This run uses the ASAP7 PDK with modified .lib files. The gates' delay, capacitance and power values were changed, so the results differ from those of the original ASAP7. The other PDK files (.lef, .gds, wire RC) are unchanged.

$ cat config.mk
export PLATFORM = asap7
export DESIGN_NAME = cursor_tx_scheduler_flat
export DESIGN_NICKNAME = d
export VERILOG_FILES = /design/src/rtl/cursor_tx_scheduler_if.sv /design/src/rtl/cursor_tx_scheduler.sv /design/src/flat_wrapper.sv
export SDC_FILE = /design/constraint.sdc
export NUM_CORES = 1
export LEC_CHECK = 0
export ABC_AREA = 1
export BUFFER_PORTS_ARGS = -buffer_cell BUFx3_ASAP7_75t_R
export CAP_MARGIN = 20
export CORE_MARGIN = 1
export CORE_UTILIZATION = 60
export CORNER = TC
export DETAILED_ROUTE_END_ITERATION = 8
export GPL_TIMING_DRIVEN = 0
export HOLD_SLACK_MARGIN = 12.0
export PLACE_DENSITY = 0.81
export SYNTH_ARGS = -nofsm -noshare
export SYNTH_HDL_FRONTEND = slang
export SYNTH_SLANG_ARGS = --single-unit
export TC_NLDM_LIB_FILES = /design/modified/asap7sc7p5t_AO_RVT_TT_nldm_211120.lib /design/modified/asap7sc7p5t_INVBUF_RVT_TT_nldm_220122.lib /design/modified/asap7sc7p5t_OA_RVT_TT_nldm_211120.lib /design/modified/asap7sc7p5t_SIMPLE_RVT_TT_nldm_211120.lib /design/modified/asap7sc7p5t_SEQ_RVT_TT_nldm_220123.lib
$ cat constraint.sdc
# times in ps, capacitances in fF
create_clock -name clk -period 3520 [get_ports clk]
set_clock_uncertainty 5 [all_clocks]
set_input_delay 352 -clock clk [delete_from_list [all_inputs] [get_ports clk]]
set_output_delay 352 -clock clk [all_outputs]
set_load 0.5 [all_outputs]
$ cat src/rtl/cursor_tx_scheduler_if.sv
// Signal bundle between the decoder pipeline, the scheduler and the 6-byte
// cursor UART transmitter.
// Handshake: in_valid is a one-clock sample strobe with no backpressure, and
// every strobed sample is consumed. tx_send is a one-clock launch that the
// transmitter accepts by raising tx_busy. tx_send is only issued while
// tx_busy is low.
interface cursor_tx_scheduler_if;
   logic              enable;
   logic              in_valid;
   logic signed [7:0] in_dx;
   logic signed [7:0] in_dy;
   logic [1:0]        in_buttons;
   logic [3:0]        in_safety;
   logic              tx_busy;
   logic              tx_send;
   logic signed [7:0] tx_dx;
   logic signed [7:0] tx_dy;
   logic [1:0]        tx_buttons;
   logic [3:0]        tx_safety;
   logic [7:0]        tx_frame_id;
   logic              acc_sat;
   logic              tx_fault;

   modport master (
      input  enable, in_valid, in_dx, in_dy, in_buttons, in_safety, tx_busy,
      output tx_send, tx_dx, tx_dy, tx_buttons, tx_safety, tx_frame_id,
             acc_sat, tx_fault
   );

   modport slave (
      output enable, in_valid, in_dx, in_dy, in_buttons, in_safety, tx_busy,
      input  tx_send, tx_dx, tx_dy, tx_buttons, tx_safety, tx_frame_id,
             acc_sat, tx_fault
   );
endinterface

$ cat src/rtl/cursor_tx_scheduler.sv
// Frame scheduler for the cursor UART transmitter. It accumulates motion,
// decides when a frame is due, launches it, enforces the inter-frame gap
// and flags a transmitter that never accepts a launch.
module cursor_tx_scheduler #(
   parameter int MIN_GAP_CLKS   = 1000,
   parameter int HEARTBEAT_CLKS = 5000000,
   parameter int ACC_W          = 12
) (
   input  logic                  clk,
   input  logic                  rst,
   cursor_tx_scheduler_if.master bus,
   output logic [2:0]            dbg_state_o
);
   typedef enum logic [2:0] {
      IDLE      = 3'd0,
      LAUNCH    = 3'd1,
      WAIT_BUSY = 3'd2,
      WAIT_DONE = 3'd3,
      GAP       = 3'd4
   } state_t;

   // Two guard bits so acc - emitted + delta never wraps before clipping.
   localparam int SW    = ACC_W + 2;
   localparam int HB_W  = $clog2(HEARTBEAT_CLKS + 1);
   localparam int GAP_W = $clog2(MIN_GAP_CLKS + 1);

   localparam logic signed [SW-1:0]    ACC_MAX  = SW'((2 ** (ACC_W - 1)) - 1);
   localparam logic signed [SW-1:0]    ACC_MIN  = -ACC_MAX;
   localparam logic signed [ACC_W-1:0] CLAMP_HI = ACC_W'(127);
   localparam logic signed [ACC_W-1:0] CLAMP_LO = -CLAMP_HI;
   localparam logic [HB_W-1:0]         HB_LIM   = HB_W'(HEARTBEAT_CLKS - 1);
   localparam logic [GAP_W-1:0]        GAP_LAST = GAP_W'(MIN_GAP_CLKS - 1);

   state_t                  state_q, state_d;
   logic signed [ACC_W-1:0] acc_x_q, acc_y_q, acc_x_d, acc_y_d;
   logic signed [7:0]       tx_dx_q, tx_dy_q, emit_x, emit_y;
   logic [1:0]              tx_buttons_q;
   logic [3:0]              tx_safety_q;
   logic [7:0]              tx_frame_id_q, fid_cnt_q;
   logic [HB_W-1:0]         hb_q;
   logic [1:0]              wb_cnt_q;
   logic [GAP_W-1:0]        gap_cnt_q;
   logic                    acc_sat_q, tx_fault_q;
   logic                    trigger, launch, clip_any, wb_timeout;
   logic signed [SW-1:0]    sum_x, sum_y;
   logic [ACC_W:0]          sat_x, sat_y;

   // Clip to the symmetric accumulator range; the MSB of the result flags a clip.
   function automatic logic [ACC_W:0] sat_acc(input logic signed [SW-1:0] v);
      if (v > ACC_MAX)      sat_acc = {1'b1, ACC_MAX[ACC_W-1:0]};
      else if (v < ACC_MIN) sat_acc = {1'b1, ACC_MIN[ACC_W-1:0]};
      else                  sat_acc = {1'b0, v[ACC_W-1:0]};
   endfunction

   // Frame delta: -128 is never emitted, so the range is symmetric.
   function automatic logic signed [7:0] clamp8(input logic signed [ACC_W-1:0] a);
      if (a > CLAMP_HI)      clamp8 = 8'sd127;
      else if (a < CLAMP_LO) clamp8 = -8'sd127;
      else                   clamp8 = a[7:0];
   endfunction

   // Frame-due decision and next accumulator value, including launch residue.
   always_comb begin
      emit_x  = clamp8(acc_x_q);
      emit_y  = clamp8(acc_y_q);
      trigger = bus.enable && !bus.tx_busy &&
                ((acc_x_q != '0) || (acc_y_q != '0) ||
                 (bus.in_buttons != tx_buttons_q) ||
                 (bus.in_safety != tx_safety_q) || (hb_q >= HB_LIM));
      launch  = (state_q == IDLE) && trigger;
      sum_x   = SW'(acc_x_q);
      sum_y   = SW'(acc_y_q);
      if (launch) begin
         sum_x = sum_x - SW'(emit_x);
         sum_y = sum_y - SW'(emit_y);
      end
      if (bus.in_valid) begin
         sum_x = sum_x + SW'($signed(bus.in_dx));
         sum_y = sum_y + SW'($signed(bus.in_dy));
      end
      sat_x    = sat_acc(sum_x);
      sat_y    = sat_acc(sum_y);
      acc_x_d  = sat_x[ACC_W-1:0];
      acc_y_d  = sat_y[ACC_W-1:0];
      clip_any = sat_x[ACC_W] | sat_y[ACC_W];
      if (!bus.enable) begin
         acc_x_d  = '0;
         acc_y_d  = '0;
         clip_any = 1'b0;
      end
   end

   // Next-state logic; an in-flight frame always runs to completion.
   always_comb begin
      state_d    = state_q;
      wb_timeout = (state_q == WAIT_BUSY) && !bus.tx_busy && (wb_cnt_q == 2'd3);
      case (state_q)
         IDLE:      if (launch) state_d = LAUNCH;
         LAUNCH:    state_d = WAIT_BUSY;
         WAIT_BUSY: begin
            if (bus.tx_busy)     state_d = WAIT_DONE;
            else if (wb_timeout) state_d = GAP;
         end
         WAIT_DONE: if (!bus.tx_busy) state_d = GAP;
         GAP:       if (gap_cnt_q == GAP_LAST) state_d = IDLE;
         default:   state_d = IDLE;
      endcase
   end

   // State register.
   always_ff @(posedge clk) begin
      if (rst) state_q <= IDLE;
      else     state_q <= state_d;
   end

   // Accumulators, frame fields, timers and sticky flags.
   always_ff @(posedge clk) begin
      if (rst) begin
         acc_x_q       <= '0;
         acc_y_q       <= '0;
         tx_dx_q       <= '0;
         tx_dy_q       <= '0;
         tx_buttons_q  <= '0;
         tx_safety_q   <= '0;
         tx_frame_id_q <= '0;
         fid_cnt_q     <= '0;
         hb_q          <= '0;
         wb_cnt_q      <= '0;
         gap_cnt_q     <= '0;
         acc_sat_q     <= 1'b0;
         tx_fault_q    <= 1'b0;
      end else begin
         acc_x_q <= acc_x_d;
         acc_y_q <= acc_y_d;
         if (clip_any) acc_sat_q <= 1'b1;
         if (launch) begin
            tx_dx_q       <= emit_x;
            tx_dy_q       <= emit_y;
            tx_buttons_q  <= bus.in_buttons;
            tx_safety_q   <= bus.in_safety;
            tx_frame_id_q <= fid_cnt_q;
            fid_cnt_q     <= fid_cnt_q + 8'd1;
         end
         if (state_q == LAUNCH) hb_q <= '0;
         else if (hb_q != '1)   hb_q <= hb_q + 1'b1;
         wb_cnt_q  <= (state_q == WAIT_BUSY) ? wb_cnt_q + 2'd1 : 2'd0;
         gap_cnt_q <= (state_q == GAP) ? gap_cnt_q + 1'b1 : '0;
         if (wb_timeout) tx_fault_q <= 1'b1;
      end
   end

   assign bus.tx_send     = (state_q == LAUNCH);
   assign bus.tx_dx       = tx_dx_q;
   assign bus.tx_dy       = tx_dy_q;
   assign bus.tx_buttons  = tx_buttons_q;
   assign bus.tx_safety   = tx_safety_q;
   assign bus.tx_frame_id = tx_frame_id_q;
   assign bus.acc_sat     = acc_sat_q;
   assign bus.tx_fault    = tx_fault_q;
   assign dbg_state_o     = state_q;
endmodule
$ cat src/flat_wrapper.sv
// flat-port wrapper written by rule: the top's interface ports become plain ports
module cursor_tx_scheduler_flat 
#(
   parameter int MIN_GAP_CLKS   = 1000,
   parameter int HEARTBEAT_CLKS = 5000000,
   parameter int ACC_W          = 12
)
  (clk, rst, dbg_state_o, bus_enable, bus_in_valid, bus_in_dx, bus_in_dy, bus_in_buttons, bus_in_safety, bus_tx_busy, bus_tx_send, bus_tx_dx, bus_tx_dy, bus_tx_buttons, bus_tx_safety, bus_tx_frame_id, bus_acc_sat, bus_tx_fault);
  cursor_tx_scheduler_if bus_i ();
  input  logic clk;
  input  logic rst;
  output logic [2:0] dbg_state_o;
  input wire logic [$bits(bus_i.enable)-1:0] bus_enable;
  input wire logic [$bits(bus_i.in_valid)-1:0] bus_in_valid;
  input wire logic [$bits(bus_i.in_dx)-1:0] bus_in_dx;
  input wire logic [$bits(bus_i.in_dy)-1:0] bus_in_dy;
  input wire logic [$bits(bus_i.in_buttons)-1:0] bus_in_buttons;
  input wire logic [$bits(bus_i.in_safety)-1:0] bus_in_safety;
  input wire logic [$bits(bus_i.tx_busy)-1:0] bus_tx_busy;
  output wire logic [$bits(bus_i.tx_send)-1:0] bus_tx_send;
  output wire logic [$bits(bus_i.tx_dx)-1:0] bus_tx_dx;
  output wire logic [$bits(bus_i.tx_dy)-1:0] bus_tx_dy;
  output wire logic [$bits(bus_i.tx_buttons)-1:0] bus_tx_buttons;
  output wire logic [$bits(bus_i.tx_safety)-1:0] bus_tx_safety;
  output wire logic [$bits(bus_i.tx_frame_id)-1:0] bus_tx_frame_id;
  output wire logic [$bits(bus_i.acc_sat)-1:0] bus_acc_sat;
  output wire logic [$bits(bus_i.tx_fault)-1:0] bus_tx_fault;
  assign bus_i.enable = bus_enable;
  assign bus_i.in_valid = bus_in_valid;
  assign bus_i.in_dx = bus_in_dx;
  assign bus_i.in_dy = bus_in_dy;
  assign bus_i.in_buttons = bus_in_buttons;
  assign bus_i.in_safety = bus_in_safety;
  assign bus_i.tx_busy = bus_tx_busy;
  assign bus_tx_send = bus_i.tx_send;
  assign bus_tx_dx = bus_i.tx_dx;
  assign bus_tx_dy = bus_i.tx_dy;
  assign bus_tx_buttons = bus_i.tx_buttons;
  assign bus_tx_safety = bus_i.tx_safety;
  assign bus_tx_frame_id = bus_i.tx_frame_id;
  assign bus_acc_sat = bus_i.acc_sat;
  assign bus_tx_fault = bus_i.tx_fault;
  cursor_tx_scheduler #(.MIN_GAP_CLKS(MIN_GAP_CLKS), .HEARTBEAT_CLKS(HEARTBEAT_CLKS), .ACC_W(ACC_W)) u_core (.clk(clk), .rst(rst), .bus(bus_i), .dbg_state_o(dbg_state_o));
endmodule
$ cat asap7_excerpts/config.mk
# Excerpt of asap7/config.mk
# The design's config.mk overrides what is set with ?=.
export DONT_USE_CELLS          = *x1p*_ASAP7* *xp*_ASAP7*
export DONT_USE_CELLS          += SDF* ICG*
export MIN_ROUTING_LAYER       ?= M2
export MIN_CLK_ROUTING_LAYER   ?= M4
export MAX_ROUTING_LAYER       ?= M7
$ cat asap7_excerpts/tech.lef
# Excerpt of asap7/lef/asap7_tech_1x_201209.lef
LAYER M1
  TYPE ROUTING ;
  DIRECTION VERTICAL ;
  PITCH 0.036 ;
  WIDTH 0.018 ;
END M1
LAYER M2
  TYPE ROUTING ;
  DIRECTION HORIZONTAL ;
  WIDTH 0.018 ;
  PITCH 0.045 0.036 ;
END M2
LAYER M3
  TYPE ROUTING ;
  DIRECTION VERTICAL ;
  PITCH 0.036 ;
  WIDTH 0.018 ;
END M3
LAYER M4
  TYPE ROUTING ;
  DIRECTION HORIZONTAL ;
  PITCH 0.048 ;
  WIDTH 0.024 ;
END M4
LAYER M5
  TYPE ROUTING ;
  DIRECTION VERTICAL ;
  PITCH 0.048 ;
  WIDTH 0.024 ;
END M5
LAYER M6
  TYPE ROUTING ;
  DIRECTION HORIZONTAL ;
  PITCH 0.064 ;
  WIDTH 0.032 ;
END M6
LAYER M7
  TYPE ROUTING ;
  DIRECTION VERTICAL ;
  PITCH 0.064 ;
  WIDTH 0.032 ;
  TYPE ROUTING ;
  DIRECTION VERTICAL ;
END M7
# Excerpt of asap7/lef/asap7sc7p5t_28_R_1x_220121a.lef
SITE asap7sc7p5t
  CLASS CORE ;
  SIZE 0.054 BY 0.270 ;
END asap7sc7p5t
$ cat asap7_excerpts/setRC.tcl
# Excerpt of asap7/setRC.tcl
# kohm/um and fF/um, for estimates until the routed wires are extracted.
set_layer_rc -layer M2 -resistance 4.62311E-02 -capacitance 1.84542E-01
set_layer_rc -layer M3 -resistance 3.63251E-02 -capacitance 1.53955E-01
set_layer_rc -layer M4 -resistance 2.03083E-02 -capacitance 1.89434E-01
set_layer_rc -layer M5 -resistance 1.93005E-02 -capacitance 1.71593E-01
set_layer_rc -layer M6 -resistance 1.18619E-02 -capacitance 1.76146E-01
set_layer_rc -layer M7 -resistance 1.25311E-02 -capacitance 1.47030E-01
set_wire_rc -signal -resistance 3.23151E-02 -capacitance 1.73323E-01
set_wire_rc -clock -resistance 5.13971E-02 -capacitance 1.44549E-01
$ cat asap7_excerpts/modified/cells.lib
/* Modified .lib (not the original ASAP7 values) */
/* An excerpt, not the whole library; the values are the modified ones that the flow read. It holds,
   for a selection of cell families, the type with the most total area after synthesis of run 1.
   Some cells of the worst setup path after layout of run 1 are included. Delay tables are given for
   some arcs of that path, cut to the rows and columns near its slews and loads. Where several
   tables fit an arc's edges, the slowest sets its delay; tables that set no delay on this path are
   left out. Further tables are examples, with their first few index points only. All files have the
   units and conditions of the first. Everything else is left out. */
/* /design/modified/asap7sc7p5t_AO_RVT_TT_nldm_211120.lib (modified) */
library (asap7sc7p5t_AO_RVT_TT_nldm_211120) {
  delay_model : table_lookup;
  capacitive_load_unit (1,ff);
  leakage_power_unit : "1pW";
  time_unit : "1ps";
  voltage_unit : "1V";
  nom_voltage : 0.7;
  lu_table_template (delay_template_7x7_x1) {
    variable_1 : input_net_transition;
    variable_2 : total_output_net_capacitance;
  }
  cell (AO21x1_ASAP7_75t_R) {
    area : 0.08748;
    leakage_power () {
      value : 178.36;
    }
    pin (Y) {
      direction : output;
      function : "(A1 * A2) + (B)";
      max_capacitance : 46.08;
    }
    pin (A1) {
      direction : input;
      capacitance : 0.561585;
    }
    pin (A2) {
      direction : input;
      capacitance : 0.57572;
    }
    pin (B) {
      direction : input;
      capacitance : 0.576444;
    }
  }
  cell (AOI21x1_ASAP7_75t_R) {
    area : 0.11664;
    pin (Y) {
      direction : output;
      function : "(!A1 * !B) + (!A2 * !B)";
      max_capacitance : 23.04;
      timing () {
        related_pin : "A1";
        timing_sense : negative_unate;
        timing_type : combinational;
        cell_rise (delay_template_7x7_x1) {
          index_1 ("80, 160");
          index_2 ("0.72, 1.44");
          values ( \
            "27.3957, 34.1212", \
            "35.0482, 44.1552" \
          );
        }
      }
    }
    pin (A1) {
      direction : input;
      capacitance : 1.12365;
    }
    pin (A2) {
      direction : input;
      capacitance : 0.972922;
    }
    pin (B) {
      direction : input;
      capacitance : 1.14571;
    }
  }
}
/* /design/modified/asap7sc7p5t_INVBUF_RVT_TT_nldm_220122.lib (modified) */
library (asap7sc7p5t_INVBUF_RVT_TT_nldm_211120) {
  lu_table_template (delay_template_7x7_x1) {
    variable_1 : input_net_transition;
    variable_2 : total_output_net_capacitance;
  }
  cell (BUFx2_ASAP7_75t_R) {
    area : 0.0729;
    leakage_power () {
      value : 193.725;
    }
    pin (Y) {
      direction : output;
      function : "A";
      max_capacitance : 92.16;
    }
    pin (A) {
      direction : input;
      capacitance : 0.614421;
    }
  }
  cell (BUFx3_ASAP7_75t_R) {
    area : 0.08748;
    pin (Y) {
      direction : output;
      function : "A";
      max_capacitance : 92.16;
      timing () {
        related_pin : "A";
        timing_sense : positive_unate;
        timing_type : combinational;
        cell_rise (delay_template_7x7_x1) {
          index_1 ("40, 80");
          index_2 ("2.88, 5.76, 11.52");
          values ( \
            "51.3663, 59.163, 73.6172", \
            "64.5223, 72.3913, 86.8567" \
          );
        }
      }
    }
    pin (A) {
      direction : input;
      capacitance : 0.724028;
    }
  }
  cell (INVx1_ASAP7_75t_R) {
    area : 0.04374;
    leakage_power () {
      value : 116.642;
    }
    pin (Y) {
      direction : output;
      function : "!A";
      max_capacitance : 46.08;
      timing () {
        related_pin : "A";
        timing_sense : negative_unate;
        timing_type : combinational;
        cell_rise (delay_template_7x7_x1) {
          index_1 ("20, 40");
          index_2 ("1.44, 2.88");
          values ( \
            "22.7502, 31.5353", \
            "30.8409, 42.0718" \
          );
        }
      }
    }
    pin (A) {
      direction : input;
      capacitance : 0.756312;
    }
  }
}
/* /design/modified/asap7sc7p5t_OA_RVT_TT_nldm_211120.lib (modified) */
library (asap7sc7p5t_OA_RVT_TT_nldm_211120) {
  lu_table_template (delay_template_7x7_x1) {
    variable_1 : input_net_transition;
    variable_2 : total_output_net_capacitance;
  }
  power_lut_template (power_template_7x7_x1) {
    variable_1 : input_transition_time;
    variable_2 : total_output_net_capacitance;
  }
  cell (OAI21x1_ASAP7_75t_R) {
    area : 0.11664;
    leakage_power () {
      value : 316.592;
    }
    pin (Y) {
      direction : output;
      function : "(!A1 * !A2) + (!B)";
      max_capacitance : 46.08;
      timing () {
        related_pin : "A2";
        timing_sense : negative_unate;
        timing_type : combinational;
        cell_rise (delay_template_7x7_x1) {
          index_1 ("10, 20, 40");
          index_2 ("2.88, 5.76, 11.52");
          values ( \
            "20.1832, 31.3675, 53.6559", \
            "22.8561, 34.0502, 56.3046", \
            "27.9083, 39.3948, 61.8334" \
          );
        }
      }
      internal_power () {
        related_pin : "B";
        when : "(!A1 * A2)";
        rise_power (power_template_7x7_x1) {
          index_1 ("5, 10");
          index_2 ("0.72, 1.44, 2.88");
          values ( \
            "0.455621, 0.460515, 0.468378", \
            "0.44235, 0.451213, 0.454434" \
          );
        }
      }
    }
    pin (A1) {
      direction : input;
      capacitance : 1.00116;
    }
    pin (A2) {
      direction : input;
      capacitance : 0.857247;
    }
    pin (B) {
      direction : input;
      capacitance : 1.12562;
    }
  }
}
/* /design/modified/asap7sc7p5t_SIMPLE_RVT_TT_nldm_211120.lib (modified) */
library (asap7sc7p5t_SIMPLE_RVT_TT_nldm_211120) {
  lu_table_template (delay_template_7x7_x1) {
    variable_1 : input_net_transition;
    variable_2 : total_output_net_capacitance;
  }
  power_lut_template (power_template_7x7_x1) {
    variable_1 : input_transition_time;
    variable_2 : total_output_net_capacitance;
  }
  cell (AND2x2_ASAP7_75t_R) {
    area : 0.08748;
    leakage_power () {
      value : 353.495;
    }
    pin (Y) {
      direction : output;
      function : "(A * B)";
      max_capacitance : 92.16;
      timing () {
        related_pin : "B";
        timing_sense : positive_unate;
        timing_type : combinational;
        cell_rise (delay_template_7x7_x1) {
          index_1 ("10, 20");
          index_2 ("1.44, 2.88");
          values ( \
            "26.3025, 30.8093", \
            "30.1126, 34.5861" \
          );
        }
      }
    }
    pin (A) {
      direction : input;
      capacitance : 0.454326;
    }
    pin (B) {
      direction : input;
      capacitance : 0.494743;
    }
  }
  cell (FAx1_ASAP7_75t_R) {
    area : 0.20412;
    leakage_power () {
      value : 577.154;
    }
    pin (CON) {
      direction : output;
      function : "(!A * !B) + (!A * !CI) + (!B * !CI)";
      max_capacitance : 46.08;
      timing () {
        related_pin : "CI";
        timing_sense : negative_unate;
        timing_type : combinational;
        when : "(A * !B)";
        cell_fall (delay_template_7x7_x1) {
          index_1 ("40, 80");
          index_2 ("0.72, 1.44");
          values ( \
            "32.7517, 39.7697", \
            "42.7816, 51.9229" \
          );
        }
      }
    }
    pin (SN) {
      direction : output;
      function : "(A * B * !CI) + (A * !B * CI) + (!A * B * CI) + (!A * !B * !CI)";
      max_capacitance : 46.08;
    }
    pin (A) {
      direction : input;
      capacitance : 1.93658;
    }
    pin (B) {
      direction : input;
      capacitance : 2.11651;
    }
    pin (CI) {
      direction : input;
      capacitance : 1.58413;
    }
  }
  cell (NAND2x1_ASAP7_75t_R) {
    area : 0.08748;
    leakage_power () {
      value : 137.766;
    }
    pin (Y) {
      direction : output;
      function : "(!A) + (!B)";
      max_capacitance : 46.08;
      timing () {
        related_pin : "B";
        timing_sense : negative_unate;
        timing_type : combinational;
        cell_fall (delay_template_7x7_x1) {
          index_1 ("20, 40, 80");
          index_2 ("0.72, 1.44, 2.88");
          values ( \
            "14.9151, 19.1388, 25.9087", \
            "18.8394, 24.6728, 33.824", \
            "23.3324, 31.2263, 43.8298" \
          );
        }
      }
      internal_power () {
        related_pin : "B";
        rise_power (power_template_7x7_x1) {
          index_1 ("5, 10");
          index_2 ("0.72, 1.44");
          values ( \
            "0.193895, 0.201608", \
            "0.186267, 0.19231" \
          );
        }
      }
    }
    pin (A) {
      direction : input;
      capacitance : 0.940674;
    }
    pin (B) {
      direction : input;
      capacitance : 0.940814;
    }
  }
  cell (NOR2x1_ASAP7_75t_R) {
    area : 0.08748;
    leakage_power () {
      value : 214.184;
    }
    pin (Y) {
      direction : output;
      function : "(!A * !B)";
      max_capacitance : 46.08;
      timing () {
        related_pin : "A";
        timing_sense : negative_unate;
        timing_type : combinational;
        cell_rise (delay_template_7x7_x1) {
          index_1 ("5, 10, 20");
          index_2 ("0.72, 1.44");
          values ( \
            "13.5794, 17.6844", \
            "15.7793, 19.9168", \
            "19.2723, 23.8761" \
          );
        }
      }
    }
    pin (A) {
      direction : input;
      capacitance : 1.27173;
    }
    pin (B) {
      direction : input;
      capacitance : 1.29182;
    }
  }
  cell (OR2x2_ASAP7_75t_R) {
    area : 0.08748;
    leakage_power () {
      value : 198.246;
    }
    pin (Y) {
      direction : output;
      function : "(A) + (B)";
      max_capacitance : 92.16;
    }
    pin (A) {
      direction : input;
      capacitance : 0.516851;
    }
    pin (B) {
      direction : input;
      capacitance : 0.531179;
    }
  }
  cell (OR3x1_ASAP7_75t_R) {
    area : 0.08748;
    pin (Y) {
      direction : output;
      function : "(A) + (B) + (C)";
      max_capacitance : 46.08;
      timing () {
        related_pin : "A";
        timing_sense : positive_unate;
        timing_type : combinational;
        cell_fall (delay_template_7x7_x1) {
          index_1 ("5, 10, 20");
          index_2 ("0.72, 1.44, 2.88");
          values ( \
            "47.6297, 54.2797, 65.2686", \
            "49.5534, 56.2054, 67.1593", \
            "54.8634, 61.4994, 72.4399" \
          );
        }
      }
    }
    pin (A) {
      direction : input;
      capacitance : 0.603339;
    }
    pin (B) {
      direction : input;
      capacitance : 0.564123;
    }
    pin (C) {
      direction : input;
      capacitance : 0.564415;
    }
  }
  cell (XOR2x2_ASAP7_75t_R) {
    area : 0.16038;
    leakage_power () {
      value : 605.416;
    }
    pin (Y) {
      direction : output;
      function : "(A * !B) + (!A * B)";
      max_capacitance : 92.16;
      timing () {
        related_pin : "A";
        timing_sense : negative_unate;
        timing_type : combinational;
        when : "B";
        cell_rise (delay_template_7x7_x1) {
          index_1 ("10, 20");
          index_2 ("1.44, 2.88");
          values ( \
            "41.5717, 46.2517", \
            "45.5765, 50.2066" \
          );
        }
      }
    }
    pin (A) {
      direction : input;
      capacitance : 1.07738;
    }
    pin (B) {
      direction : input;
      capacitance : 1.13728;
    }
  }
}
/* /design/modified/asap7sc7p5t_SEQ_RVT_TT_nldm_220123.lib (modified) */
library (asap7sc7p5t_SEQ_RVT_TT_nldm_220123) {
  lu_table_template (delay_template_7x7) {
    variable_1 : input_net_transition;
    variable_2 : total_output_net_capacitance;
  }
  power_lut_template (passive_power_template_7x1) {
    variable_1 : input_transition_time;
  }
  cell (DFFHQNx1_ASAP7_75t_R) {
    area : 0.2916;
    leakage_power () {
      value : 583.532;
    }
    pin (QN) {
      direction : output;
      function : "IQN";
      max_capacitance : 46.08;
      timing () {
        related_pin : "CLK";
        timing_sense : non_unate;
        timing_type : rising_edge;
        cell_rise (delay_template_7x7) {
          index_1 ("5, 10, 20");
          index_2 ("0.72, 1.44, 2.88");
          values ( \
            "52.043, 57.4519, 66.2613", \
            "53.9585, 59.3736, 68.1849", \
            "57.5753, 62.9918, 71.8021" \
          );
        }
      }
    }
    pin (CLK) {
      direction : input;
      capacitance : 0.450999;
      internal_power () {
        when : "(!D * !QN)";
        fall_power (passive_power_template_7x1) {
          index_1 ("5, 10, 20");
          values ( \
            "0.556622, 0.553293, 0.547571" \
          );
        }
      }
    }
    pin (D) {
      direction : input;
      capacitance : 0.530881;
    }
    ff (IQN,IQNN) {
      clocked_on : "CLK";
      next_state : "!D";
    }
  }
}
The following results are with the modified .lib, not the original.
# ---- The excerpt's cells in the synthesized netlist of run 1
# lib_cell n area_um2
set synth_cells_by_type {}
lappend synth_cells_by_type {DFFHQNx1 102 29.743}
lappend synth_cells_by_type {OAI21x1 119 13.880}
lappend synth_cells_by_type {NAND2x1 92 8.048}
lappend synth_cells_by_type {INVx1 181 7.917}
lappend synth_cells_by_type {AND2x2 73 6.386}
lappend synth_cells_by_type {XOR2x2 36 5.774}
lappend synth_cells_by_type {AO21x1 61 5.336}
lappend synth_cells_by_type {AOI21x1 42 4.899}
lappend synth_cells_by_type {NOR2x1 55 4.811}
lappend synth_cells_by_type {BUFx2 49 3.572}
lappend synth_cells_by_type {FAx1 9 1.837}
lappend synth_cells_by_type {OR2x2 12 1.050}
lappend synth_cells_by_type {BUFx3 5 0.437}
lappend synth_cells_by_type {OR3x1 2 0.175}
lappend synth_cells_by_type {{other types (28)} 200 22.278}
lappend synth_cells_by_type {total 1038 116.144}

# ---- Cell delays on the worst setup path of the routed design of run 1
# Loads are pin plus wire capacitance. Wire resistance can move a delay away from a plain table lookup.
dict set report layout_path_start {
  kind {input port to flip-flop}
  port_arrival_ps 352.0
}
# lib_cell pins edges input_wire_delay_ps input_transition_ps load_fF cell_delay_ps
set layout_path_arcs {}
lappend layout_path_arcs {BUFx3 {A to Y} {fall to fall} 0.0 0.1 1.74 28.2}
lappend layout_path_arcs {XOR2x2 {A to Y} {fall to rise} 0.1 15.9 0.65 41.4}
lappend layout_path_arcs {AND4x1 {D to Y} {rise to rise} 0.0 12.0 0.88 39.7}
lappend layout_path_arcs {AND2x2 {B to Y} {rise to rise} 0.1 19.8 2.51 33.1}
lappend layout_path_arcs {NAND2x1 {A to Y} {rise to fall} 0.6 20.9 0.93 16.7}
lappend layout_path_arcs {OAI21x1 {A2 to Y} {fall to rise} 0.1 15.6 5.57 31.8}
lappend layout_path_arcs {BUFx3 {A to Y} {rise to rise} 0.6 58.5 10.90 77.7}
lappend layout_path_arcs {NAND2x1 {B to Y} {rise to fall} 0.8 69.7 1.20 27.1}
lappend layout_path_arcs {OAI21x1 {B to Y} {fall to rise} 0.1 33.1 1.91 16.4}
lappend layout_path_arcs {INVx1 {A to Y} {rise to fall} 0.3 35.0 2.18 29.6}
lappend layout_path_arcs {FAx1 {B to CON} {fall to rise} 0.1 34.5 2.26 56.3}
lappend layout_path_arcs {FAx1 {CI to CON} {rise to fall} 0.3 79.9 0.80 43.8}
lappend layout_path_arcs {{[7 not listed]} - - - - - -}
lappend layout_path_arcs {OAI21x1 {A1 to Y} {fall to rise} 0.2 35.0 1.98 24.5}
lappend layout_path_arcs {INVx1 {A to Y} {rise to fall} 0.2 29.8 0.62 16.6}
lappend layout_path_arcs {OR3x1 {A to Y} {fall to fall} 0.0 17.1 0.47 51.0}
lappend layout_path_arcs {OA211x2 {B to Y} {fall to fall} 0.0 18.9 0.67 37.6}
lappend layout_path_arcs {BUFx2 {A to Y} {fall to fall} 0.0 12.8 1.63 39.5}
lappend layout_path_arcs {FAx1 {CI to CON} {fall to rise} 0.1 18.9 0.87 32.1}
lappend layout_path_arcs {INVx1 {A to Y} {rise to fall} 0.1 53.6 0.76 22.2}
lappend layout_path_arcs {AO21x1 {A1 to Y} {fall to fall} 0.1 24.6 1.50 38.5}
lappend layout_path_arcs {INVx1 {A to Y} {fall to rise} 0.1 21.3 2.83 31.8}
lappend layout_path_arcs {NAND2x1 {B to Y} {rise to fall} 0.3 44.2 1.85 28.0}
lappend layout_path_arcs {BUFx2 {A to Y} {fall to fall} 0.1 33.7 12.55 87.1}
lappend layout_path_arcs {AOI21x1 {A1 to Y} {fall to rise} 1.1 89.8 1.10 32.0}
dict set report layout_path_end {
  t_arrival_ps 1517.2
  required_time_ps 3627.1
  slack_ps 2109.9
}

The following results are with the modified .lib, not the original.
==> key figures, run 1 <==
Yosys
  • Share of the synthesized area in the top cell type: 25.6%
  • Top cells by area, synth: DFFHQNx1, OAI21x1, NAND2x1, INVx1, AND2x2
  • Number of synthesized register bits: approximately 100
  • Yosys warnings: 1
  • Cell taking the most area after synthesis: DFFHQNx1
  • Synthesized cell area: about 120 µm²
  • Synth Instances: just over 1k
  • Post-synth ARST share: 0%
  • Avg Cell Area, Syn: about 0.11 µm²
  • Prevailing post-synth register cell: DFFHQNx1
  • Post-synthesis sequential area ratio: around a quarter
  • Net Count, Synth: between 1k and 1.5k
  • Distinct cells, synth: 42

Floorplan
  • Die ar.: between 200 and 300 µm²
  • Num rows: between 50 and 60
  • Core Region: between 150 and 200 µm²
  • Chip width: 15.9 µm
  • Die Y: around 16 µm
  • # IOs: 63
  • Initial Utilization: ~61%

STA
  • Fin. Hold Viols: 0
  • RSZ-0062 raised after global routing: false
  • Fmax: slightly above 700 MHz
  • Hold slack: approximately 52 ps
  • Period utilisation layout: approximately 40%
  • Setup TNS: 0 ps
  • Final setup margin: ~2100 ps
  • Max Transition Viols Final: 0
  • Slew @ Worst Pin: between 150 and 200 ps
  • Slew headroom: a little over two fifths
  • Minimum clock period: approximately 1400 ps
  • Setup-failing EPs final: 0

Route
  • Final wirelength: just over 2000 µm
  • ANT nets after route: 0
  • Vias per cell: 6.81
  • DRC viols: 0
  • Pre-antenna DRT Iters: 4
  • Via count: a little over 8k
  • Initial drt markers: between 100 and 150
  • Routed wire per std cell: ~1.7 µm

Layout
  • ANT cells: 0
  • Share of cells above drive strength 1: between 30% and 40%
  • FF/Latch Area: 29.7 µm²
  • Most common cell after layout, fill and taps aside: INVx1
  • Multi-input gate area: between 70 and 80 µm²
  • Final net count: ~1.1k
  • Area Growth Syn to Fin: 8.32%
  • Fillcell total: around 1.1k
  • Most frequent cells in the layout: INVx1, OAI21x1, DFFHQNx1, NAND2x1, AND2x2
  • Final instance area: ~130 µm²

Clock tree
  • Clock Tree Buf Depth: 2
  • H-tree levels: 3
  • Reg clk slew, reported paths: slightly above 50 ps
  • Setup Buffers After CTS: 0
  • Num Clock Sinks: between 100 and 150
  • Post-CTS Resized: 0
  • Root Driver: BUFx4
  • CTS tree: built
  • Hold buffer count at CTS: 0
  • CTS Buf Count: 9
  • Clock latency on the worst-skew pair: between 100 and 150 ps

GRT
  • Total track usage: 10.4%
  • First-pass GRT wire length: ~3400 µm
  • Vias in the first global route: about 7.5k
  • GRT Residual Overflow: 0
  • Largest net degree at the start of global routing: 17

Setup path
  • Crit-path slowest cell: BUFx2
  • Arr. time, crit path: 1517 ps
  • R2R setup slack: 2222 ps
  • Critical path's most frequent cell: INVx1
  • Crit. End Element: register
  • CP required: between 3000 and 4000 ps
  • Critical Path Fanout Max: 10
  • CP peak stage delay: roughly 87 ps
  • Critical path class: input pin to register
  • CP startpoint kind: input pin

Placement
  • GPL Wtd Cong: 0.578
  • DP Area: ~120 µm²
  • DP Wirelength: 1720 µm
  • DP Worst Slack: between 1500 and 2000 ps
  • PortBufs: between 50 and 60

Power and ir drop
  • Peak supply drop: approximately 0.49 mV
  • PnR Total Power: 205 µW
  • Power per Cell Area: roughly 1600 nW/µm²
  • Leakage: 0.240 µW

Job
  • Max-cap viol count: 0

Status
  • Status: finished, final reports clean

Worst hold path
  • Hold WC Path Type: register to register
flip-flops by register name, indices dropped and copies added, names as in the netlist:
| signal | count |
|---|---|
| u_core.acc_x_q | 12 |
| u_core.acc_y_q | 12 |
| u_core.bus.acc_sat | 1 |
| u_core.bus.tx_buttons | 2 |
| u_core.bus.tx_dx | 8 |
| u_core.bus.tx_dy | 8 |
| u_core.bus.tx_fault | 1 |
| u_core.bus.tx_frame_id | 8 |
| u_core.bus.tx_safety | 4 |
| u_core.dbg_state_o | 3 |
| u_core.fid_cnt_q | 8 |
| u_core.gap_cnt_q | 10 |
| u_core.hb_q | 23 |
| u_core.wb_cnt_q | 2 |
worst paths after layout:
| check | start | endpoint | depth (start not counted) |
|---|---|---|---|
| worst max-delay path | bus_in_buttons[1] | u_core.acc_x_q[1]$_SDFF_PP0_ | 31 |
| worst min-delay path | u_core.bus.acc_sat$_SDFFE_PP0P_ | u_core.bus.acc_sat$_SDFFE_PP0P_ | 1 |
| worst max register to register | u_core.acc_y_q[4]$_SDFF_PP0_ | u_core.acc_x_q[1]$_SDFF_PP0_ | 31 |
| worst min register to register | u_core.bus.acc_sat$_SDFFE_PP0P_ | u_core.bus.acc_sat$_SDFFE_PP0P_ | 1 |
stage by stage:
step | std cells | util (%)
final | 1214 | 65.8
after CTS | 1214 | 65.8
after global placement | 1199 | 65.0
after floorplan | 1038 | -
after global routing | 1214 | 65.8
after detailed placement | 1199 | 65.0
layer usage:
| metal | global-route usage (%) | vias to the layer above | wire length (µm) |
|---|---|---|---|
| M4 | 2.10 | 57 | 155 |
| M6 | 0 | 0 | 0 |
| M1 | - | 3431 | - |
| M3 | 20.5 | 347 | 1000 |
| M2 | 25.7 | 4433 | 864 |
| M7 | 0 | - | 0 |
| M5 | 1.95 | 0 | 51 |
final cells by class:
type | instances | share of cell area [%]
sequential | 102 | 23.6
multi-input combinational | 687 | 57.9
clock buffer | 12 | 1.02
inverter | 187 | 6.74
buffer | 62 | 4.01
clock inverter | 3 | 0.197
tap | 102 | 2.36
timing repair buffer | 59 | 4.10
worst max-delay path, delay by kind of cell:
| family | cells | cell delay (ps) |
|---|---|---|
| buf+inv | 11 | 461 |
| fa+ha+maj | 6 | 260 |
| simple gates | 6 | 196 |
| compound gates | 7 | 200 |
| xor+xnor | 1 | 41 |
kinds of logic (layout without fill, tap and decap cells):
kind of cell / count (synthesis) / count (layout) / synth area share (%)
AOI/OAI and AO/OA: 303 / 303 / 28.6
xor gates and xnor gates: 47 / 47 / 6.50
adders and majority gates: 11 / 11 / 1.81
buffers and inverters: 249 / 323 / 11.6
DFF: 102 / 102 / 25.6
and+or+nand+nor: 326 / 326 / 25.8
synthesized netlist by cell type, types with 4 or more instances:
cell / count
AND2x2: 73
NAND2x1: 92
XNOR2x2: 10
NAND3x1: 7
AND3x2: 7
AND4x1: 9
XOR2x2: 36
NOR2x1: 55
INVx1: 181
AND3x1: 54
OAI21x1: 119
FAx1: 9
AOI21x1: 42
BUFx6f: 4
OA211x2: 27
BUFx3: 5
OR2x2: 12
OA21x2: 48
AO21x1: 61
DFFHQNx1: 102
BUFx2: 49
power by group:
part           switching, µW  internal, µW
Combinational           70.6          70.6
Sequential              4.34          40.9
Clock                   11.4          6.37
No activity file was read; power rests on OpenSTA's default activity.
==> run 2, diff against run 1 <==
--- a/config.mk
+++ b/config.mk
@@ -5,16 +5,16 @@
 export SDC_FILE = /design/constraint.sdc
 export NUM_CORES = 1
 export LEC_CHECK = 0
-export ABC_AREA = 1
+export ABC_AREA = 0
 export BUFFER_PORTS_ARGS = -buffer_cell BUFx3_ASAP7_75t_R
 export CAP_MARGIN = 20
 export CORE_MARGIN = 1
-export CORE_UTILIZATION = 60
+export CORE_UTILIZATION = 56
 export CORNER = TC
 export DETAILED_ROUTE_END_ITERATION = 8
 export GPL_TIMING_DRIVEN = 0
 export HOLD_SLACK_MARGIN = 12.0
-export PLACE_DENSITY = 0.81
+export PLACE_DENSITY = 0.8
 export SYNTH_ARGS = -nofsm -noshare
 export SYNTH_HDL_FRONTEND = slang
 export SYNTH_SLANG_ARGS = --single-unit
==> constraint.sdc (replaced) <==
# times in ps, capacitances in fF
create_clock -name clk -period 1260 [get_ports clk]
set_clock_uncertainty 5 [all_clocks]
set_input_delay 126 -clock clk [delete_from_list [all_inputs] [get_ports clk]]
set_output_delay 126 -clock clk [all_outputs]
set_load 0.5 [all_outputs]
The following results are with the modified .lib, not the original.
==> run 2 against run 1 <==
Effect of this change: clock power rose to 3.8 times the previous value; power rose to 3.2 times the previous value; routed wire length up 25%; register-to-register slack worse by 2200 ps; combinational power rose to 3.2 times the previous value; critical endpoint is now u_core.bus.acc_sat$_SDFFE_PP0P_; largest power group unchanged.
==> key figures, run 2 <==
Clock tree
  • Root Driver: BUFx4
  • Hold buffer count at CTS: 0
  • H-tree levels: 3
  • Clock latency on the worst-skew pair: ~140 ps
  • CTS Buf Count: 9
  • Reg clk slew, reported paths: 57 ps
  • Num Clock Sinks: 102
  • Clock Tree Buf Depth: 2
  • CTS tree: built

Yosys
  • Synth Instances: between 900 and 1k
  • Share of the synthesized area in the top cell type: about a quarter
  • Synthesized cell area: between 100 and 150 µm²
  • Synth cell count leaders: DFFHQNx1, INVx1, NAND2x1, BUFx2, AND3x1
  • Post-synth ARST share: 0%
  • Cell taking the most area after synthesis: DFFHQNx1
  • Top cells by area, synth: DFFHQNx1, NAND2x1, OA21x2, AND3x1, OA211x2
  • Count leader, synth: DFFHQNx1
  • Prevailing post-synth register cell: DFFHQNx1
  • Net Count, Synth: a little under 1k
  • Number of synthesized register bits: 102
  • Distinct cells, synth: 51
  • Post-synthesis sequential area ratio: between 20 and 30%
  • Avg Cell Area, Syn: around 0.12 µm²
  • Yosys warnings: 1

STA
  • Max Transition Viols Final: 0
  • Period utilisation layout: 97.1%
  • Fmax: 817 MHz
  • RSZ-0062 raised after global routing: true
  • Hold slack: 37.7 ps
  • Slew headroom: a little under three fifths
  • Fin. Hold Viols: 0
  • Slew @ Worst Pin: roughly 140 ps
  • Setup-failing EPs final: 0
  • Minimum clock period: around 1200 ps

Layout
  • FF/Latch Area: between 20 and 30 µm²
  • Final instance area: between 100 and 150 µm²
  • Most common cell after layout, fill and taps aside: BUFx3
  • Final Util: 64.7%
  • Share of cells above drive strength 1: approximately 43%
  • ANT cells: 0
  • Final net count: approximately 1.1k
  • Area Growth Syn to Fin: 13.5%
  • Number of flip-flops under the largest register name: 23
  • Multi-input gate area: a little under 80 µm²
  • Largest registers: u_core.hb_q: 23 flops, u_core.acc_x_q: 12 flops, u_core.acc_y_q: 12 flops
  • Most frequent cells in the layout: BUFx3, INVx1, DFFHQNx1, NAND2x1, AND3x1
  • Biggest register: u_core.hb_q
  • Fillcell total: 1097

Placement
  • PortBufs: 59
  • GPL Wtd Cong: 0.623
  • DP Wirelength: between 1500 and 2000 µm
  • DP Area: roughly 130 µm²

Job
  • Max-cap viol count: 0

Setup path
  • Critical path's most frequent cell: FAx1
  • Top cell family by delay on the critical path: simple AND/OR/NAND/NOR gates
  • Crit. End Element: register
  • Crit-path slowest cell: DFFHQNx2
  • CP peak stage delay: 92 ps
  • CP required: ~1400 ps
  • Buf/Inv on CP: 4
  • Critical Path Fanout Max: 10
  • Arr. time, crit path: between 1000 and 1500 ps
  • CP startpoint kind: register
  • Critical path class: register to register

Route
  • Via count: ~9.3k
  • Initial drt markers: 287
  • ANT nets after route: 0
  • Pre-antenna DRT Iters: 4
  • DRC viols: 0
  • Routed wire per std cell: about 2.2 µm
  • Final wirelength: 2610 µm
  • Vias per cell: between 7 and 8

GRT
  • Vias in the first global route: between 8k and 9k
  • GRT Residual Overflow: 0
  • First-pass GRT wire length: 4020 µm
  • Total track usage: 11.5%
  • Largest net degree at the start of global routing: 20

Floorplan
  • Num rows: 53
  • Initial Utilization: between 50 and 60%
  • Core Region: around 210 µm²
  • Chip width: 16.5 µm
  • Die Y: 16.5 µm
  • # IOs: 63
  • Die ar.: 272 µm²

Power and ir drop
  • Leakage: 0.248 µW
  • Power per Cell Area: about 4900 nW/µm²
  • Peak supply drop: 1.47 mV
  • PnR Total Power: around 650 µW

Status
  • Status: finished, final reports clean

Worst hold path
  • Hold WC Path Type: input pin to register
## run 2: worst paths after layout
kind / end / cells past startpoint / start / slack [ps]
max reg2reg: u_core.bus.acc_sat$_SDFFE_PP0P_ / 25 / u_core.acc_y_q[5]$_SDFF_PP0_ / 36
min reg2reg: u_core.bus.tx_fault$_SDFFE_PP0P_ / 1 / u_core.bus.tx_fault$_SDFFE_PP0P_ / 61
min: u_core.wb_cnt_q[1]$_SDFF_PP0_ / 3 / rst / 38
max: u_core.bus.acc_sat$_SDFFE_PP0P_ / 25 / u_core.acc_y_q[5]$_SDFF_PP0_ / 36
## run 2: routing by layer
metal | global-route usage, % | wire [µm] | share of wire [%]
M7 | 0 | 0 | 0
M6 | 0 | 1 | 0.038
M5 | 2.11 | 50 | 1.9
M4 | 2.83 | 299 | 11
M3 | 23.4 | 1280 | 49
M2 | 27.3 | 969 | 37
## run 2: kinds of logic (layout without fill, tap and decap cells)
logic type	after synthesis	count (layout)	synth area share, %
buf+inv	168	286	8.99
xor+xnor	42	42	5.74
flops	102	102	25.3
fa+ha+maj	11	11	1.79
simple gates	365	365	29.2
compound gates	270	270	29.0
## run 2: worst register-to-register path: cells and delay by family (launching register included)
family / cells / stage delay (ps)
AO/OA/AOI/OAI: 8 / 281
XOR/XNOR: 1 / 36
adder cells (fa/ha/maj): 3 / 123
buffers and inverters: 4 / 201
flip-flops: 1 / 92
AND/OR/NAND/NOR: 9 / 474
## run 2: cell type report
class | instances | area share, %
multi-input cells | 688 | 58.1
flip-flops and latches | 102 | 22.5
repair buffers | 117 | 7.66
plain buffers | 63 | 4.34
inverters | 90 | 3.00
well taps | 106 | 2.32
clock buffers | 12 | 1.45
clock inverters | 4 | 0.612
## run 2: repair_timing
action | CTS | global route
pin swaps | 11 | 15
gates resized for setup | 22 | 14
endpoints found under the setup margin | 23 | 22
setup buffers | 23 | 35
gates cloned | 0 | 0
## run 2: power by group
group / leakage, µW / total (µW) / switching, µW / internal [µW]
Clock: 0.00496 / 67.6 / 36.5 / 31.1
Combinational: 0.183 / 448 / 199 / 249
Sequential: 0.0597 / 135 / 15.5 / 120
## run 2: per-stage QoR
stage | std cells | setup slack, ps | setup TNS [ps]
final | 1182 | 36.2 | 0
after global routing | 1182 | -1.86 | -1.91
after floorplan | 958 | -20.6 | -40.0
after global placement | 1123 | -138 | -1827
after detailed placement | 1123 | -144 | -1941
after CTS | 1150 | 0.502 | 0
==> run 3, diff against run 2 <==
--- a/config.mk
+++ b/config.mk
@@ -15,6 +15,7 @@
 export GPL_TIMING_DRIVEN = 0
 export HOLD_SLACK_MARGIN = 12.0
 export PLACE_DENSITY = 0.8
+export REMOVE_ABC_BUFFERS = 1
 export SYNTH_ARGS = -nofsm -noshare
 export SYNTH_HDL_FRONTEND = slang
 export SYNTH_SLANG_ARGS = --single-unit
The following results are with the modified .lib, not the original.
==> run 3 against run 2 <==
Effect of this change: flip-flop and latch count unchanged; cell count down 6.6%; largest power group unchanged; power down 6.6%; via count fell by 3.3%.
==> key figures, run 3 (synthesized netlist as in run 2, its figures left out) <==
Status
  • Status: finished, final reports clean

Clock tree
  • Num Clock Sinks: between 100 and 150
  • Clock Tree Buf Depth: 2
  • Root Driver: BUFx4
  • Clock latency on the worst-skew pair: ~140 ps
  • Reg clk slew, reported paths: 59 ps
  • CTS Buf Count: 9
  • H-tree levels: 3
  • Hold buffer count at CTS: 0
  • CTS tree: built

STA
  • Slew @ Worst Pin: 270 ps
  • Period utilisation layout: about 97%
  • Slew headroom: roughly 16%
  • Minimum clock period: about 1200 ps
  • RSZ-0062 raised after global routing: true
  • Hold slack: 41.3 ps
  • Fin. Hold Viols: 0
  • Setup-failing EPs final: 0
  • Max Transition Viols Final: 0
  • Fmax: slightly above 800 MHz

Floorplan
  • Initial Utilization: between 50% and 60%
  • Chip width: 16.5 µm
  • Die Y: about 16 µm
  • Core Region: ~210 µm²
  • Num rows: 53
  • Die ar.: 272 µm²
  • # IOs: 63

Worst hold path
  • Hold Crit Start: bus_enable
  • Hold WC Path Type: input pin to register
  • Worst hold path cell count: 3

Route
  • Initial drt markers: about 300
  • M4 wire len: around 260 µm
  • Final wirelength: 2410 µm
  • DRC viols: 0
  • Via count: between 9k and 10k
  • Vias per cell: approximately 8.2
  • ANT nets after route: 0
  • M3 Routed Length: approximately 1200 µm
  • Pre-antenna DRT Iters: 4
  • Routed wire per std cell: 2.18 µm
  • M2 wire length: approximately 860 µm

Placement
  • DP Wirelength: between 1500 and 2000 µm
  • PortBufs: 62
  • GPL Wtd Cong: slightly below 0.6

GRT
  • M4 Usage GRT: under 10%
  • First-pass GRT wire length: 3780 µm
  • Largest net degree at the start of global routing: 29
  • Total track usage: 10.6%
  • M2 Use GR: ~25%
  • Vias in the first global route: between 7k and 8k
  • Global route hottest layer: M2
  • GRT Residual Overflow: 0
  • M3 GRT Util: between 20% and 30%

Layout
  • Area Growth Syn to Fin: 7.12%
  • Number of flip-flops under the largest register name: 23
  • Biggest register: u_core.hb_q
  • FF/Latch Area: 30.1 µm²
  • Most frequent cells in the layout: BUFx3, INVx1, DFFHQNx1, NAND2x1, AND3x1
  • Largest registers: u_core.hb_q: 23 flops, u_core.acc_x_q: 12 flops, u_core.acc_y_q: 12 flops
  • Fillcell total: around 1.1k
  • Multi-input gate area: 78.1 µm²
  • Most common cell after layout, fill and taps aside: BUFx3
  • Share of cells above drive strength 1: approximately two fifths
  • ANT cells: 0
  • Final net count: slightly above 1k

Setup path
  • Buf/Inv on CP: 3
  • Worst R2R Start: u_core.hb_q[20]$_SDFFE_PP0P_
  • Stages on the worst setup path: 23
  • Critical path's most frequent cell: FAx1
  • Critical Path Fanout Max: 12
  • Arr. time, crit path: approximately 1300 ps
  • Worst path cell trace: NAND2x1, OR4x2, OA21x2, OR4x1, OA21x2, OR2x2, FAx1, FAx1, INVx1, FAx1, INVx1, FAx1, AND2x2, OR4x1, NAND2x1, OR4x1, AO21x1, OAI21x1, FAx1, INVx1, OA21x2, AO221x1, OA31x2
  • Crit-path slowest cell: OR4x2
  • Critical path class: register to register
  • CP peak stage delay: roughly 110 ps
  • CP startpoint: u_core.hb_q[20]$_SDFFE_PP0P_
  • Top cell family by delay on the critical path: simple AND/OR/NAND/NOR gates
  • Crit. End Element: register
  • Reg2Reg Depth: 23
  • CP startpoint kind: register
  • CP required: around 1400 ps

Job
  • Max-cap viol count: 0

Power and ir drop
  • PnR Total Power: 608 µW
  • Leakage: 0.231 µW
  • Power per Cell Area: around 4800 nW/µm²
  • Peak supply drop: roughly 1.6 mV
-- run 3: changes by cell type in the layout (fill, tap and decap cells not counted), moves of 5 or more --
cell and change:
BUFx2 -47, BUFx3 -25, BUFx6f -9, DFFHQNx1 -5
DFFHQNx2 +5
-- run 3: routing by layer --
| layer | vias to the layer above | part of all wire, % |
|---|---|---|
| M1 | 3473 | - |
| M2 | 4892 | 36 |
| M3 | 597 | 51 |
| M4 | 60 | 11 |
| M5 | 0 | 2.7 |
| M6 | 0 | 0 |
| M7 | - | 0 |
-- run 3: repair_timing --
action                     4_1_cts  5_1_grt
resized for setup               32        6
setup buffers                   18       13
gates cloned                     3        0
setup endpoints to repair       25       21
pin swaps                        7        5
-- run 3: path summary, 6_finish.rpt --
path	to	slack, ps
worst max-delay path	u_core.bus.acc_sat$_SDFFE_PP0P_	38
worst max register to register	u_core.bus.acc_sat$_SDFFE_PP0P_	38
worst min register to register	u_core.bus.tx_fault$_SDFFE_PP0P_	59
worst min-delay path	u_core.bus.acc_sat$_SDFFE_PP0P_	41
-- run 3: metrics by stage --
step           TNS [ps]  area (µm²)  worst slack (ps)  cells  utilization (%)
6_report              0         126              37.6   1104             61.0
5_1_grt           -2.94         126             -2.51   1104             61.0
4_1_cts               0         124              3.56   1089             60.3
3_5_place_dp      -4232         120              -230   1052             58.2
3_3_place_gp      -5201         119              -232   1048             57.9
2_1_floorplan     -1284         111             -92.0    880                -
-- run 3: tightest hold or removal path, delay by kind of cell --
family | cells | cell delay, ps
AO/OA/AOI/OAI | 2 | 51
buffers and inverters | 1 | 34
-- run 3: power breakdown --
part / switching, µW / leakage, µW / internal [µW]
sequential: 19.3 / 0.0603 / 120
combinational: 186 / 0.167 / 230
clock: 36.3 / 0.00319 / 16.6
-- run 3: final cells by class --
| type | count | area share (%) |
|---|---|---|
| Timing Repair Buffer | 99 | 7.09 |
| Sequential cell | 102 | 23.9 |
| Tap cell | 106 | 2.45 |
| Clock inverter | 7 | 0.660 |
| Inverter | 90 | 3.18 |
| Clock buffer | 9 | 0.730 |
| Multi-Input combinational cell | 691 | 62.0 |
